File: src/rtl/lcd_timing_gen.sv
// LCD timing master: free-running H/V scan counters with an IDLE/RUN/DRAIN
// controller, registered pixel-side strobes (DEN, X, Y, FRAME_START) and
// panel-side HSYNC/VSYNC/DE delayed to line up with the pixel generator.
module lcd_timing_gen #(
  parameter int LCD_WIDTH  = 480,
  parameter int LCD_HEIGHT = 272,
  parameter int H_SYNC     = 4,
  parameter int H_BP       = 43,
  parameter int H_FP       = 8,
  parameter int V_SYNC     = 4,
  parameter int V_BP       = 12,
  parameter int V_FP       = 8,
  parameter bit SYNC_POL   = 1'b0,
  parameter int PIPE_DLY   = 1
) (
  input  logic        clk_i,
  input  logic        rst_i,
  input  logic        enable_i,
  output logic        den_o,
  output logic [10:0] x_o,
  output logic [10:0] y_o,
  output logic        frame_start_o,
  output logic        lcd_hsync_o,
  output logic        lcd_vsync_o,
  output logic        lcd_de_o
);

  localparam logic [10:0] H_LAST    = 11'(H_SYNC + H_BP + LCD_WIDTH + H_FP - 1);
  localparam logic [10:0] V_LAST    = 11'(V_SYNC + V_BP + LCD_HEIGHT + V_FP - 1);
  localparam logic [10:0] H_SYNC_W  = 11'(H_SYNC);
  localparam logic [10:0] V_SYNC_W  = 11'(V_SYNC);
  localparam logic [10:0] H_ACT_BEG = 11'(H_SYNC + H_BP);
  localparam logic [10:0] H_ACT_END = 11'(H_SYNC + H_BP + LCD_WIDTH);
  localparam logic [10:0] V_ACT_BEG = 11'(V_SYNC + V_BP);
  localparam logic [10:0] V_ACT_END = 11'(V_SYNC + V_BP + LCD_HEIGHT);
  localparam logic        SYNC_OFF  = !SYNC_POL;
  localparam logic [2:0]  PIPE_IDLE = {1'b0, SYNC_OFF, SYNC_OFF};

  typedef enum logic [1:0] {ST_IDLE, ST_RUN, ST_DRAIN} state_t;

  state_t      state_q, state_d;
  logic [10:0] h_q, h_d, v_q, v_d;
  logic [10:0] x_q, x_d, y_q, y_d;
  logic        den_q, den_d, fs_q, fs_d, hs_q, hs_d, vs_q, vs_d;
  logic        line_end, frame_end, running_d, h_act, v_act;
  logic [2:0]  pipe_in;

  // Controller and scan counters: next state and next (h,v).
  always_comb begin
    state_d   = state_q;
    h_d       = h_q;
    v_d       = v_q;
    line_end  = (h_q == H_LAST);
    frame_end = line_end && (v_q == V_LAST);
    case (state_q)
      ST_IDLE: begin
        h_d = '0;
        v_d = '0;
        if (enable_i) state_d = ST_RUN;
      end
      default: begin
        if (line_end) begin
          h_d = '0;
          v_d = (v_q == V_LAST) ? 11'd0 : v_q + 11'd1;
        end else begin
          h_d = h_q + 11'd1;
        end
        // A frame that was asked to stop while draining ends here even if
        // enable comes back on the very last clock; restart goes via IDLE.
        if (frame_end)
          state_d = (state_q == ST_DRAIN || !enable_i) ? ST_IDLE : ST_RUN;
        else
          state_d = enable_i ? ST_RUN : ST_DRAIN;
      end
    endcase
  end

  // Decode the outputs from the next (h,v) so they register alongside it.
  always_comb begin
    running_d = (state_d != ST_IDLE);
    h_act     = (h_d >= H_ACT_BEG) && (h_d < H_ACT_END);
    v_act     = (v_d >= V_ACT_BEG) && (v_d < V_ACT_END);
    den_d     = running_d && h_act && v_act;
    x_d       = den_d ? (h_d - H_ACT_BEG) : 11'd0;
    y_d       = den_d ? (v_d - V_ACT_BEG) : 11'd0;
    fs_d      = running_d && (h_d == 11'd0) && (v_d == 11'd0);
    hs_d      = (running_d && (h_d < H_SYNC_W)) ? SYNC_POL : SYNC_OFF;
    vs_d      = (running_d && (v_d < V_SYNC_W)) ? SYNC_POL : SYNC_OFF;
  end

  // State, counters and registered timing outputs.
  always_ff @(posedge clk_i or posedge rst_i) begin
    if (rst_i) begin
      state_q <= ST_IDLE;
      h_q     <= '0;
      v_q     <= '0;
      den_q   <= 1'b0;
      x_q     <= '0;
      y_q     <= '0;
      fs_q    <= 1'b0;
      hs_q    <= SYNC_OFF;
      vs_q    <= SYNC_OFF;
    end else begin
      state_q <= state_d;
      h_q     <= h_d;
      v_q     <= v_d;
      den_q   <= den_d;
      x_q     <= x_d;
      y_q     <= y_d;
      fs_q    <= fs_d;
      hs_q    <= hs_d;
      vs_q    <= vs_d;
    end
  end

  assign den_o         = den_q;
  assign x_o           = x_q;
  assign y_o           = y_q;
  assign frame_start_o = fs_q;
  assign pipe_in       = {den_q, hs_q, vs_q};

  // Panel-side delay line keeps DE/HSYNC/VSYNC aligned with returned RGB.
  generate
    if (PIPE_DLY == 0) begin : g_nodly
      assign {lcd_de_o, lcd_hsync_o, lcd_vsync_o} = pipe_in;
    end else begin : g_dly
      logic [2:0] dly_q [PIPE_DLY];

      // Shift register; every stage resets to the inactive panel levels.
      always_ff @(posedge clk_i or posedge rst_i) begin
        if (rst_i) begin
          for (int i = 0; i < PIPE_DLY; i++) dly_q[i] <= PIPE_IDLE;
        end else begin
          dly_q[0] <= pipe_in;
          for (int i = 1; i < PIPE_DLY; i++) dly_q[i] <= dly_q[i-1];
        end
      end

      assign {lcd_de_o, lcd_hsync_o, lcd_vsync_o} = dly_q[PIPE_DLY-1];
    end
  endgenerate

endmodule

File: config.mk
export PLATFORM = ihp-sg13g2
export DESIGN_NAME = lcd_timing_gen
export DESIGN_NICKNAME = d
export VERILOG_FILES = /design/src/rtl/lcd_timing_gen.sv
export SDC_FILE = /design/constraint.sdc
export NUM_CORES = 1
export LEC_CHECK = 0
export BUFFER_PORTS_ARGS = -buffer_cell sg13g2_buf_2
export CAP_MARGIN = 20
export CORE_ASPECT_RATIO = 0.75
export CORE_UTILIZATION = 50
export CTS_CLUSTER_DIAMETER = 40
export DETAILED_ROUTE_END_ITERATION = 8
export MAX_ROUTING_LAYER = Metal4
export PLACE_DENSITY_LB_ADDON = 0.3
export SLEW_MARGIN = 25
export SYNTH_ARGS = -nofsm -noshare
export SYNTH_HDL_FRONTEND = slang
export SYNTH_SLANG_ARGS = --single-unit
File: constraint.sdc
create_clock -name clk_i -period 4.51 [get_ports clk_i]
set_clock_uncertainty 0.15 [all_clocks]
set_input_delay 0 -clock clk_i [delete_from_list [all_inputs] [get_ports clk_i]]
set_output_delay 0 -clock clk_i [all_outputs]
set_load 0.005 [all_outputs]
* Word-level counts from Yosys, hierarchy flattened
Index checks and enable logic that the tools add are counted.
** Cells by class
- Add/sub/neg operators :: 4
- Magnitude comparators :: 6
- Eq/ne operators :: 3
- Muxes and demuxes :: 14
- Reduce and logical (&&, ||, !) cells :: 15
** Operators by type and width (number)
- 11-bit 2-to-1 mux :: 7
- 11-bit by 1-bit adder with 11-bit output, second input constant :: 2
- 11-bit logical NOT :: 2
- 11-bit by 3-bit < comparator with 1-bit output, second input constant :: 2
- 11-bit by 10-bit equality test with 1-bit output, second input constant :: 1
- 11-bit by 9-bit equality test with 1-bit output, second input constant :: 1
- 11-bit by 5-bit >= comparator with 1-bit output, second input constant :: 1
- 11-bit by 6-bit >= comparator with 1-bit output, second input constant :: 1
- 11-bit by 10-bit < comparator with 1-bit output, second input constant :: 1
- 11-bit by 9-bit < comparator with 1-bit output, second input constant :: 1
- 11-bit by 5-bit subtractor with 11-bit output, second input constant :: 1
- 11-bit by 6-bit subtractor with 11-bit output, second input constant :: 1
- 1-bit logical AND :: 9
- 2-bit 2-to-1 mux :: 4
- 1-bit 2-to-1 mux :: 3
- 2-bit equality test, second input constant :: 1
- 2-bit logical NOT :: 1
- 2-bit nonzero test :: 1
- 1-bit logical NOT :: 1
- 1-bit logical OR :: 1
** Word-level totals
- Flip-flop bits (word level) :: 53
- Bits of input ports :: 3
- Output and inout port bits :: 27
- Logic and storage cells :: 52

* Depth between registers and ports, before layout
Gate-level depths: netlist of run 1.
- Word-level depth :: 9
- Mapped depth :: 11
- Gate-level depth less buffers :: 8

* Worst setup path before layout of run 1
Ideal clock, no wire load.
- Path type :: flip-flop to flip-flop
- From :: register h_q[8]
- To :: register y_q[2], in the netlist y_o[2]
- Setup time :: 0.116 ns
- Arrival :: 1.534 ns
- Data required time :: 4.244 ns
- Setup slack :: 2.710 ns
- Stages on the path, launching flop included :: 11
- Path buffers :: 3
- Period minus slack after synthesis :: 1.800 ns
- Cells stage by stage :: dfrbpq_1 > or4_1 > nor3_2 > buf_8 > nand3_1 > xor2_1 > or2_2 > a221oi_1 > buf_4 > buf_8 > and2_1
** Between the ends
- Longest elaborated chain between the ends :: 8
- Elaborated cells on any way between the ends :: 20
- Classes of those cells :: add/sub (2); order compare (4); eq/ne (1); mux (7); reduce/logical (6)
** RTL lines
- start, declared :: RTL line 42 : logic [10:0] h_q, h_d, v_q, v_d;
- start signal, assigned :: RTL line 95 : h_q <= '0;
- start signal, assigned :: RTL line 105 : h_q <= h_d;
- 11-bit by 1-bit adder with 11-bit output / 11-bit by 10-bit equality test with 1-bit output (equally long branches) :: RTL line 66, 53
- 11-bit 2-to-1 mux / 1-bit logical AND (equally long branches) :: RTL line 62, 54
- 11-bit 2-to-1 mux / 2-bit 2-to-1 mux (equally long branches) :: RTL line 55, 70
- 11-bit by 6-bit >= comparator with 1-bit output (tied with other cells) :: RTL line 81 : h_act = (h_d >= H_ACT_BEG) && (h_d < H_ACT_END);
- 1-bit logical AND / 2-bit nonzero test (equally long branches) :: RTL line 81, 80
- 1-bit logical AND :: RTL line 83 : den_d = running_d && h_act && v_act;
- 1-bit logical AND * :: RTL line 83
- net den_d :: RTL line 44 : logic den_q, den_d, fs_q, fs_d, hs_q, hs_d, vs_q, vs_d;
- 11-bit 2-to-1 mux * :: RTL line 85 : y_d = den_d ? (v_d - V_ACT_BEG) : 11'd0;
- net y_d[2] :: RTL line 43 : logic [10:0] x_q, x_d, y_q, y_d;
- end signal, assigned :: RTL line 109 : y_q <= y_d;
- end, declared :: RTL line 43
Mark *: on every way through the listed nets, which the timed path passes. The rest lies on a longest branch.

* Worst setup path after layout of run 1
- From :: register h_q[2]
- To :: register x_q[2], in the netlist x_o[2]
** Between the ends
- Longest elaborated chain between the ends :: 8
- Elaborated cells on any way between the ends :: 20
- Classes of those cells :: add/sub (2); order compare (4); eq/ne (1); mux (7); reduce/logical (6)
** RTL lines
- 11-bit by 1-bit adder with 11-bit output / 11-bit by 10-bit equality test with 1-bit output (equally long branches) :: RTL line 66, 53
- 11-bit 2-to-1 mux / 1-bit logical AND (equally long branches) :: RTL line 62, 54
- 11-bit 2-to-1 mux / 2-bit 2-to-1 mux (equally long branches) :: RTL line 55, 70
- 11-bit by 6-bit >= comparator with 1-bit output (tied with other cells) :: RTL line 81
- 1-bit logical AND / 2-bit nonzero test (equally long branches) :: RTL line 81, 80
- 1-bit logical AND (2 in series) :: RTL line 83
- 11-bit 2-to-1 mux * :: RTL line 84 : x_d = den_d ? (h_d - H_ACT_BEG) : 11'd0;
- net x_d[2] :: RTL line 43
- end signal, assigned :: RTL line 98 : x_q <= '0;
- end signal, assigned :: RTL line 108 : x_q <= x_d;
- end, declared :: RTL line 43
Marked as above.

==> flow_metrics.tcl, run 1 <==
set metrics [dict create \
    status "completed" \
    finalMaxSlewViolations 0 \
    drv_fanout 0 \
    cts_setup_buffers 0 \
    routabilityCongestion 0.5867 \
    avgSynthCellArea_um2 17.18 \
    clock_latency_ns 0.24 \
    ant_nets 0 \
    die_w_um 147.5 \
    finalSetupViolCount 0 \
    grt_pass1_wl_mm 12.48 \
    ys_top_cells_by_area "dfrbpq_1, nor2_1, xnor2_1, and2_1, nand2_1" \
    crit_type "flip-flop to flip-flop" \
    cts.clk_slew.worst_paths_ns 0.06 \
    internal_power_uw 705.1 \
    synth_warnings 1 \
    start_util_pct 53.42 \
    cts_made_buffers 9 \
    gr-usage-all-layers_pct 8.718 \
    worstPathRequired_ns 4.48 \
    syn_to_final_growth_pct 6.962 \
    wirelength_mm 7.657 \
    power.share.combinational_pct 6.3 \
    vdd_ir_drop_max_mv 3.189 \
    path_max_fanout 8 \
    drt_iter0_drc 149 \
    sequentialPowerShare_pct 72.7 \
    grt_pass1_vias 2112 \
    setup_ws_ns 1.965 \
    ys_types 35 \
    end_kind "flip-flop" \
    fp-row-count 21 \
    grt_setup_unrepaired "false" \
    fmax_mhz 392.9 \
    wl_per_cell_um 23.71 \
    relSlewSlack_pct 87.35 \
    min_path_type "flip-flop to flip-flop" \
    vias 1997 \
    p_sw_share_pct 16.71 \
    via_per_inst 6.183 \
    netlist.area_leader.share_pct 50.61 \
    worst_path_largest_cell_delay_ns 0.33 \
    most-common-layout-cells "dfrbpq_1, nor2_1, buf_2" \
    drc 0 \
    p_leak_nw 259.9 \
    drv_cap 0 \
    powerDensity_nw_per_um2 166.9 \
    pwr-share-clk_pct 21.0 \
    mostFrequentLayoutCell "dfrbpq_1" \
    antenna_cells 0 \
    dpl.hpwl_mm 5.960 \
    grt_max_degree 9 \
    power_switching_uw 141.5 \
    post-route-period-util_pct 56.43 \
    clock_path_buffers 2 \
    layout.nets 321 \
    grt-ovfl-total 0 \
    portBuffers 25 \
    drive_gt1_share_pct 13.00 \
    tns_ns 0 \
    antenna_found_initial 0 \
    crit_chain "nand3b_1, nor2_1, and4_2, a221oi_1, or4_1, a221oi_1, buf_1, buf_1, and3_1" \
    ys_seq_elements 49 \
    clock-sinks 49 \
    layout.cells.non_filler 323 \
    numPlacedInstances 305 \
    hold_violations 0 \
    ys_seq_area_share_pct 50.61 \
    period_needed_ns 2.545 \
    ctsRootBufferMaster "buf_4" \
    ios 30 \
    yosys.area.top_type "dfrbpq_1" \
    die_area_um2 17600 \
    core-area_um2 8878 \
    firstDrtPassIters 4 \
    fp.dieH_um 119.3 \
    worstMarginPinSlew_ns 0.3173 \
    htree_levels 3 \
    worstSetupStartpointType "flip-flop" \
    worst_ep_arrival_time_ns 2.51 \
    synthCells 276 \
    syn_area_um2 4743 \
    finalPower_uw 846.9 \
    taps 0 \
    cts_tree "done" \
    place_ws_ns 2.017 \
    slowest_stage "nor2_1" \
]
sequential cells by signal, indices dropped and copies added (netlist names):
name and flops:
x_o 9, den_o 1, state_q 2, g_dly.dly_q 3, vs_q 1, y_o 9, hs_q 1, h_q 11
v_q 11, frame_start_o 1
layer usage:
| layer | share of wire (%) | wire, um | up-vias | global-route usage [%] |
|---|---|---|---|---|
| Metal1 | - | - | 1047 | - |
| Metal2 | 46 | 3514 | 922 | 13.45 |
| Metal3 | 52 | 4015 | 28 | 11.73 |
| Metal4 | 1.7 | 127 | 0 | 0 |
| Metal5 | 0 | 0 | - | - |
critical path: cells and delay by family, from the launching register on:
| family | cells | cell delay, ns |
|---|---|---|
| compound gates | 2 | 0.27 |
| buf+inv | 2 | 0.38 |
| flops | 1 | 0.28 |
| simple gates | 5 | 1.33 |
power by group through the flow:
| stage | Clock, mW | Combinational [mW] | Sequential, mW |
|---|---|---|---|
| final | 0.178 | 0.0534 | 0.616 |
| after global routing | 0.199 | 0.0599 | 0.616 |
| after CTS | 0.182 | 0.0537 | 0.615 |
| after detailed placement | 0 | 0.0524 | 0.624 |
| after global placement | 0 | 0.0517 | 0.624 |
| after floorplan | 0 | 0.0554 | 0.620 |
worst paths after layout:
| kind | startpoint | to | slack [ns] | cells after the start |
|---|---|---|---|---|
| setup / recovery | h_q[2] | x_o[2] | 1.96 | 9 |
| min in group asynchronous | rst_i | g_dly.dly_q[2] | 0.29 | 3 |
| setup reg to reg | h_q[2] | x_o[2] | 1.96 | 9 |
| max in group asynchronous | rst_i | x_o[6] | 3.21 | 6 |
| hold / removal | vs_q | g_dly.dly_q[0] | 0.05 | 0 |
| hold reg to reg | vs_q | g_dly.dly_q[0] | 0.05 | 0 |
cells in the mapped netlist:
cell type,instances
a21o_1,2
nor2_1,37
or2_2,2
inv_1,13
nand4_1,4
nand3b_1,2
or4_1,2
nor3_2,2
a21oi_1,13
nor4_1,5
dlygate4sd1_1,1
or3_1,3
and3_1,4
nor2b_1,6
and2_1,23
nor3_1,6
mux2_2,2
tielo,1
nor4_2,1
and4_2,1
xnor2_1,18
xor2_1,8
buf_8,6
nand2b_1,6
o21ai_1,5
a221oi_1,7
dfrbpq_1,49
mux2_1,1
or2_1,1
buf_1,5
buf_4,3
a22oi_1,2
nand2_1,20
nand3_1,12
and4_1,3
metrics by stage:
step	instance area (um^2)	utilization (%)	hold WS, ns
after global routing	5073	57.14	0.05045
after floorplan	4765	-	-0.09415
after detailed placement	4872	54.87	0.01841
after global placement	4872	54.87	0.01202
after CTS	5073	57.14	0.04633
final	5073	57.14	0.04806
cell families after synthesis:
kind of cell,after synthesis,share of synthesized area (%)
AND/OR/NAND/NOR,140,27.01
flip-flops,49,50.61
AO/OA/AOI/OAI,29,6.578
buffers and inverters,28,6.465
XOR/XNOR,26,7.957
multiplexers,3,1.224
other,1,0.1530
area by class of cell:
cell class              instances  area, um^2
multi-input cells             198        2028
inverters                      13       70.76
flip-flops and latches         49        2400
tie cells                       4       29.03
clock inverters                 7       38.10
clock buffers                   9       130.6
fillers                       485        3805
repair buffers                 43       375.6
what timing repair did:
item                                   in CTS  in global routing
endpoints found under the hold margin       9                  0
hold buffers                                2                  0
resized for setup                           0                  0
Note: power is estimated with default switching activity, not from simulation.
==> inputs of run 2 (changes only) <==
==> constraint.sdc (replaced) <==
create_clock -name clk_i -period 2.1 [get_ports clk_i]
set_clock_uncertainty 0.15 [all_clocks]
set_input_delay 0 -clock clk_i [delete_from_list [all_inputs] [get_ports clk_i]]
set_output_delay 0 -clock clk_i [all_outputs]
set_load 0.005 [all_outputs]
==> run 2 against run 1 <==
- hold slack improved by 0.0032 ns
- clock-buffer cell count did not move
- sequential power is 120% higher
- power rose by 110%
- die area unchanged
- maximum frequency up 29%
- flip-flop and latch count unchanged
- non-clock buffer count up 28
- first-iteration DRC count is 38% lower
- critical path depth rose by 2
- via count is 6.0% higher
- critical endpoint is now y_o[0]
==> flow_metrics.tcl, run 2 (synthesis results as in run 1) <==
set metrics [dict create \
    drc 0 \
    tns_ns 0 \
    drive_gt1_share_pct 14.53 \
    min_path_type "flip-flop to flip-flop" \
    hold_violations 0 \
    worstMarginPinSlew_ns 0.2316 \
    cts_tree "done" \
    top_regs "h_q (11), v_q (11)" \
    worstSetupStartpointType "flip-flop" \
    post-route-period-util_pct 94.09 \
    antenna_cells 0 \
    ios 30 \
    slowest_stage "or4_1" \
    layout.cells.non_filler 351 \
    period_needed_ns 1.976 \
    taps 0 \
    worst-path-buf-inv 4 \
    drv_cap 0 \
    mostFrequentLayoutCell "dfrbpq_1" \
    antenna_found_initial 0 \
    fp-row-count 21 \
    end_kind "flip-flop" \
    routabilityCongestion 0.6147 \
    p_leak_nw 247.4 \
    use_metal4_pct 0 \
    crit_chain "buf_1, nand4_1, buf_2, nor3_2, xnor2_1, a221oi_1, or4_1, a221oi_1, buf_2, buf_1, and2_1" \
    most-common-layout-cells "dfrbpq_1, nor2_1, buf_1" \
    layout.nets 349 \
    path_max_fanout 5 \
    firstDrtPassIters 4 \
    ant_nets 0 \
    cts.clk_slew.worst_paths_ns 0.05 \
    via_per_inst 6.031 \
    worst_path_largest_cell_delay_ns 0.24 \
    status "completed" \
    fp.dieH_um 119.3 \
    crit_type "flip-flop to flip-flop" \
    vias 2117 \
    vdd_ir_drop_max_mv 4.827 \
    powerDensity_nw_per_um2 341.9 \
    top_usage_layer "Metal2" \
    wirelength_mm 8.257 \
    fmax_mhz 506.1 \
    grt_max_degree 9 \
    finalSetupViolCount 0 \
    drt_iter0_drc 93 \
    worstPathRequired_ns 2.06 \
    worst_ep_arrival_time_ns 1.94 \
    dpl.hpwl_mm 6.394 \
    start_util_pct 53.42 \
    finalMaxSlewViolations 0 \
    clock_path_buffers 2 \
    gr-usage-metal3_pct 12.09 \
    grt-ovfl-total 0 \
    numPlacedInstances 327 \
    fin_util_pct 59.90 \
    syn_to_final_growth_pct 12.13 \
    cts_made_buffers 9 \
    die_area_um2 17600 \
    ctsRootBufferMaster "buf_4" \
    htree_levels 3 \
    metal2_usage_pct 14.80 \
    critPathTopFamily "simple AND/OR/NAND/NOR gates" \
    die_w_um 147.5 \
    drv_fanout 0 \
    grt_pass1_wl_mm 13.23 \
    wl_per_cell_um 23.52 \
    clock-sinks 49 \
    grt_pass1_vias 2176 \
    core-area_um2 8878 \
    clock_latency_ns 0.23 \
    n_fill_cell 471 \
    relSlewSlack_pct 90.76 \
    portBuffers 25 \
    gr-usage-all-layers_pct 9.270 \
]
run 2: path summary, 6_finish.rpt:
kind / slack, ns / depth (start not counted) / to / from
worst max-delay path: 0.12 / 11 / y_o[0] / h_q[5]
min in group asynchronous: 0.27 / 3 / v_q[6] / rst_i
worst max register to register: 0.12 / 11 / y_o[0] / h_q[5]
max in group asynchronous: 0.89 / 6 / h_q[3] / rst_i
worst min register to register: 0.05 / 0 / g_dly.dly_q[0] / vs_q
worst min-delay path: 0.05 / 0 / g_dly.dly_q[0] / vs_q
run 2: repair_timing:
action / in CTS / in global routing
hold buffers: 2 / 0
setup buffers: 0 / 6
setup endpoints to repair: 0 / 13
gates resized for setup: 0 / 3
endpoints found under the hold margin: 8 / 0
run 2: layout make-up:
cell class	count	area (um^2)	area share, %
flip-flops and latches	49	2402	45.17
multi-input cells	198	2036	38.28
repair buffers	71	611.5	11.50
clock buffers	9	130.6	2.457
inverters	13	70.76	1.331
clock inverters	7	38.10	0.7165
tie cells	4	29.03	0.5459
run 2: layer usage:
layer | wire (um) | share of wire, %
Metal2 | 3853 | 47
Metal3 | 4254 | 52
Metal4 | 149 | 1.8
Metal5 | 0 | 0
run 2: where the power goes:
part,total (mW),switching [mW],internal [mW]
logic,0.116,0.0684,0.0476
clock network,0.372,0.204,0.168
registers,1.33,0.0249,1.30
run 2: stage by stage:
stage / total power [mW] / hold slack, ns / setup WS (ns) / cell area (um^2)
final: 1.818 / 0.05125 / 0.1241 / 5318
after floorplan: 1.451 / -0.09415 / 0.2996 / 4765
after global placement: 1.455 / 0.01163 / 0.1061 / 5059
after detailed placement: 1.456 / 0.01695 / 0.1075 / 5059
after global routing: 1.883 / 0.06323 / -0.04153 / 5318
after CTS: 1.826 / 0.05474 / 0.07285 / 5260
==> inputs of run 3 (changes only) <==
--- a/config.mk
+++ b/config.mk
@@ -5,6 +5,7 @@
 export SDC_FILE = /design/constraint.sdc
 export NUM_CORES = 1
 export LEC_CHECK = 0
+export ABC_AREA = 1
 export BUFFER_PORTS_ARGS = -buffer_cell sg13g2_buf_2
 export CAP_MARGIN = 20
 export CORE_ASPECT_RATIO = 0.75
@@ -13,7 +14,7 @@
 export DETAILED_ROUTE_END_ITERATION = 8
 export MAX_ROUTING_LAYER = Metal4
 export PLACE_DENSITY_LB_ADDON = 0.3
-export SLEW_MARGIN = 25
+export SLEW_MARGIN = 0
 export SYNTH_ARGS = -nofsm -noshare
 export SYNTH_HDL_FRONTEND = slang
 export SYNTH_SLANG_ARGS = --single-unit
==> run 3 against run 2 <==
- the run now ends with setup timing unresolved
- largest power group unchanged
- first-iteration DRC count is 14% lower
- flip-flop and latch count stayed put
- synthesized cell count is 3.3% lower
- highest routed layer unchanged
- critical endpoint is now x_o[5]
- hold slack worse by 0.0045 ns
- core utilization is 1.9 points higher
==> flow_metrics.tcl, run 3 <==
set metrics [dict create \
    cts_made_buffers 9 \
    vias 1793 \
    ys_types 26 \
    drive_gt1_share_pct 25.07 \
    fp-row-count 20 \
    syn_area_um2 4293 \
    wirelength_mm 6.872 \
    start_util_pct 53.29 \
    synthCells 267 \
    worstMarginPinSlew_ns 0.2766 \
    routabilityCongestion 0.5879 \
    die_w_um 142.0 \
    period_needed_ns 2.125 \
    metal3WireLength_mm 3.270 \
    drv_cap 0 \
    cts.clk_slew.worst_paths_ns 0.05 \
    wl_metal4_um 83 \
    fmax_mhz 470.5 \
    cp-endpoint "x_o[5]" \
    crit_path_start "h_q[0]" \
    min_path_type "flip-flop to flip-flop" \
    via_per_inst 5.227 \
    clock-sinks 49 \
    portBuffers 25 \
    r2r_end "x_o[5]" \
    synth_ff_type "dfrbpq_1" \
    ios 30 \
    netlist.area_leader.share_pct 55.92 \
    rr_startpoint "h_q[0]" \
    rrSetupSlack_ns -0.03 \
    fp.dieH_um 115.2 \
    finalSetupViolCount 1 \
    hold_violations 0 \
    ant_nets 0 \
    grt_pass1_wl_mm 10.93 \
    grt_setup_unrepaired "true" \
    drt_iter0_drc 80 \
    post-route-period-util_pct 101.2 \
    violations "setup timing" \
    crit_type "flip-flop to flip-flop" \
    grt-ovfl-total 0 \
    clock_path_buffers 2 \
    most-common-layout-cells "inv_1, dfrbpq_1, nand2_1" \
    end_kind "flip-flop" \
    status "complete, but fails checks" \
    powerDensity_nw_per_um2 351.9 \
    avgSynthCellArea_um2 16.08 \
    setup_ws_ns -0.02536 \
    synth_warnings 1 \
    htree_levels 3 \
    finalMaxSlewViolations 0 \
    synth_most_common_cell "dfrbpq_1" \
    ys_seq_area_share_pct 55.92 \
    p_leak_nw 212.5 \
    path_max_fanout 6 \
    holdWs_ns 0.04679 \
    antenna_found_initial 0 \
    taps 0 \
    gr-usage-all-layers_pct 8.155 \
    layout.nets 341 \
    syn_to_final_growth_pct 15.89 \
    vdd_ir_drop_max_mv 3.524 \
    ys_top_cells_by_area "dfrbpq_1, nand2_1, inv_1, nand3_1, nor2_1" \
    core-area_um2 8056 \
    ctsRootBufferMaster "buf_4" \
    die_area_um2 16360 \
    wl_per_cell_um 20.03 \
    worstSetupStartpointType "flip-flop" \
    drv_fanout 0 \
    worst_ep_arrival_time_ns 2.09 \
    cts_tree "done" \
    dpl.hpwl_mm 5.159 \
    relSlewSlack_pct 88.97 \
    place_ws_ns 0.05301 \
    top_regs "h_q (11), v_q (11)" \
    drc 0 \
    r2r_cells 20 \
    grt_max_degree 9 \
    worstPathRequired_ns 2.07 \
    antenna_cells 0 \
    ys_seq_elements 49 \
    synthTopCellsByCount "dfrbpq_1, nand2_1, inv_1" \
    grt_pass1_vias 1838 \
    firstDrtPassIters 4 \
    yosys.area.top_type "dfrbpq_1" \
    clock_latency_ns 0.24 \
    metal2_length_mm 3.517 \
]
## run 3: cell count changes after synthesis, moves of 8 or more
| cell | before | now |
|---|---|---|
| xor2_1 | 8 | 0 |
| nand2_1 | 20 | 44 |
| nand3_1 | 12 | 21 |
| and2_1 | 23 | 2 |
| nor2_2 | 0 | 12 |
| inv_1 | 13 | 36 |
| nor2_1 | 37 | 26 |
| nor2b_2 | 0 | 11 |
| nor2b_1 | 6 | 14 |
| xnor2_1 | 18 | 6 |
## run 3: cells by family after synthesis
logic type / after synthesis / synth area share (%)
compound gates: 11 / 2.366
xor+xnor: 6 / 2.029
buf+inv: 48 / 7.946
flops: 49 / 55.92
other cells: 1 / 0.1691
simple gates: 152 / 31.57
## run 3: how the worst min path moves through the flow
stage / startpoint / slack, ns / cells after the start / end
finish: hs_q / 0.05 / 0 / g_dly.dly_q[1]
global route: vs_q / 0.06 / 0 / g_dly.dly_q[0]
CTS: vs_q / 0.05 / 0 / g_dly.dly_q[0]
detailed placement: enable_i / -0.02 / 2 / state_q[1]
global placement: enable_i / -0.02 / 2 / state_q[1]
floorplan: enable_i / -0.09 / 1 / state_q[1]
## run 3: stage by stage
stage                     std cells  cell area, um^2  setup TNS [ns]  total power [mW]  util, %
after global placement          304             4561               0             1.386    56.62
after floorplan                 270             4315               0             1.364        -
after detailed placement        304             4561               0             1.388    56.62
after CTS                       322             4763               0             1.759    59.12
after global routing            343             4975          -1.961             1.812    61.76
final                           343             4975        -0.02536             1.751    61.76
## run 3: area by class of cell
| class | count | area (um^2) |
|---|---|---|
| Timing Repair Buffer | 63 | 553.4 |
| Tie cell | 4 | 29.03 |
| Fill cell | 443 | 3081 |
| Clock buffer | 9 | 130.6 |
| Multi-Input combinational cell | 169 | 1569 |
| Sequential cell | 49 | 2411 |
| Clock inverter | 7 | 38.10 |
| Inverter | 42 | 243.1 |
## run 3: worst max-delay path, cell delays in order, from the launching register on
cell and delay, ns:
dfrbpq_2 0.23, inv_4 0.03, nand2_2 0.04, nor2_2 0.05, nand2_2 0.05, buf_1 0.07, inv_1 0.05, a21oi_1 0.17
nand2_1 0.15, nor2_2 0.14, o21ai_1 0.14, nand2_1 0.07, nor2_1 0.04, nand2_1 0.04, nand2_1 0.06, nor2_2 0.07
nand3_1 0.14, buf_8 0.13, buf_1 0.07, buf_1 0.07, nor2b_1 0.05
## run 3: what timing repair did
action	CTS	global route
endpoints found under the setup margin	0	18
hold buffers	2	0
setup buffers	0	21
hold endpoints to repair	6	0
resized for setup	0	17
## run 3: power breakdown
group,internal (mW),switching (mW),total (mW)
Clock,0.168,0.204,0.372
Combinational,0.0356,0.0474,0.0830
Sequential,1.29,0.0102,1.30
## run 3: per-layer routing
layer,part of all wire (%),global-route usage [%]
Metal4,1.2,0
Metal5,0,-
Metal3,48,10.61
Metal2,51,13.23
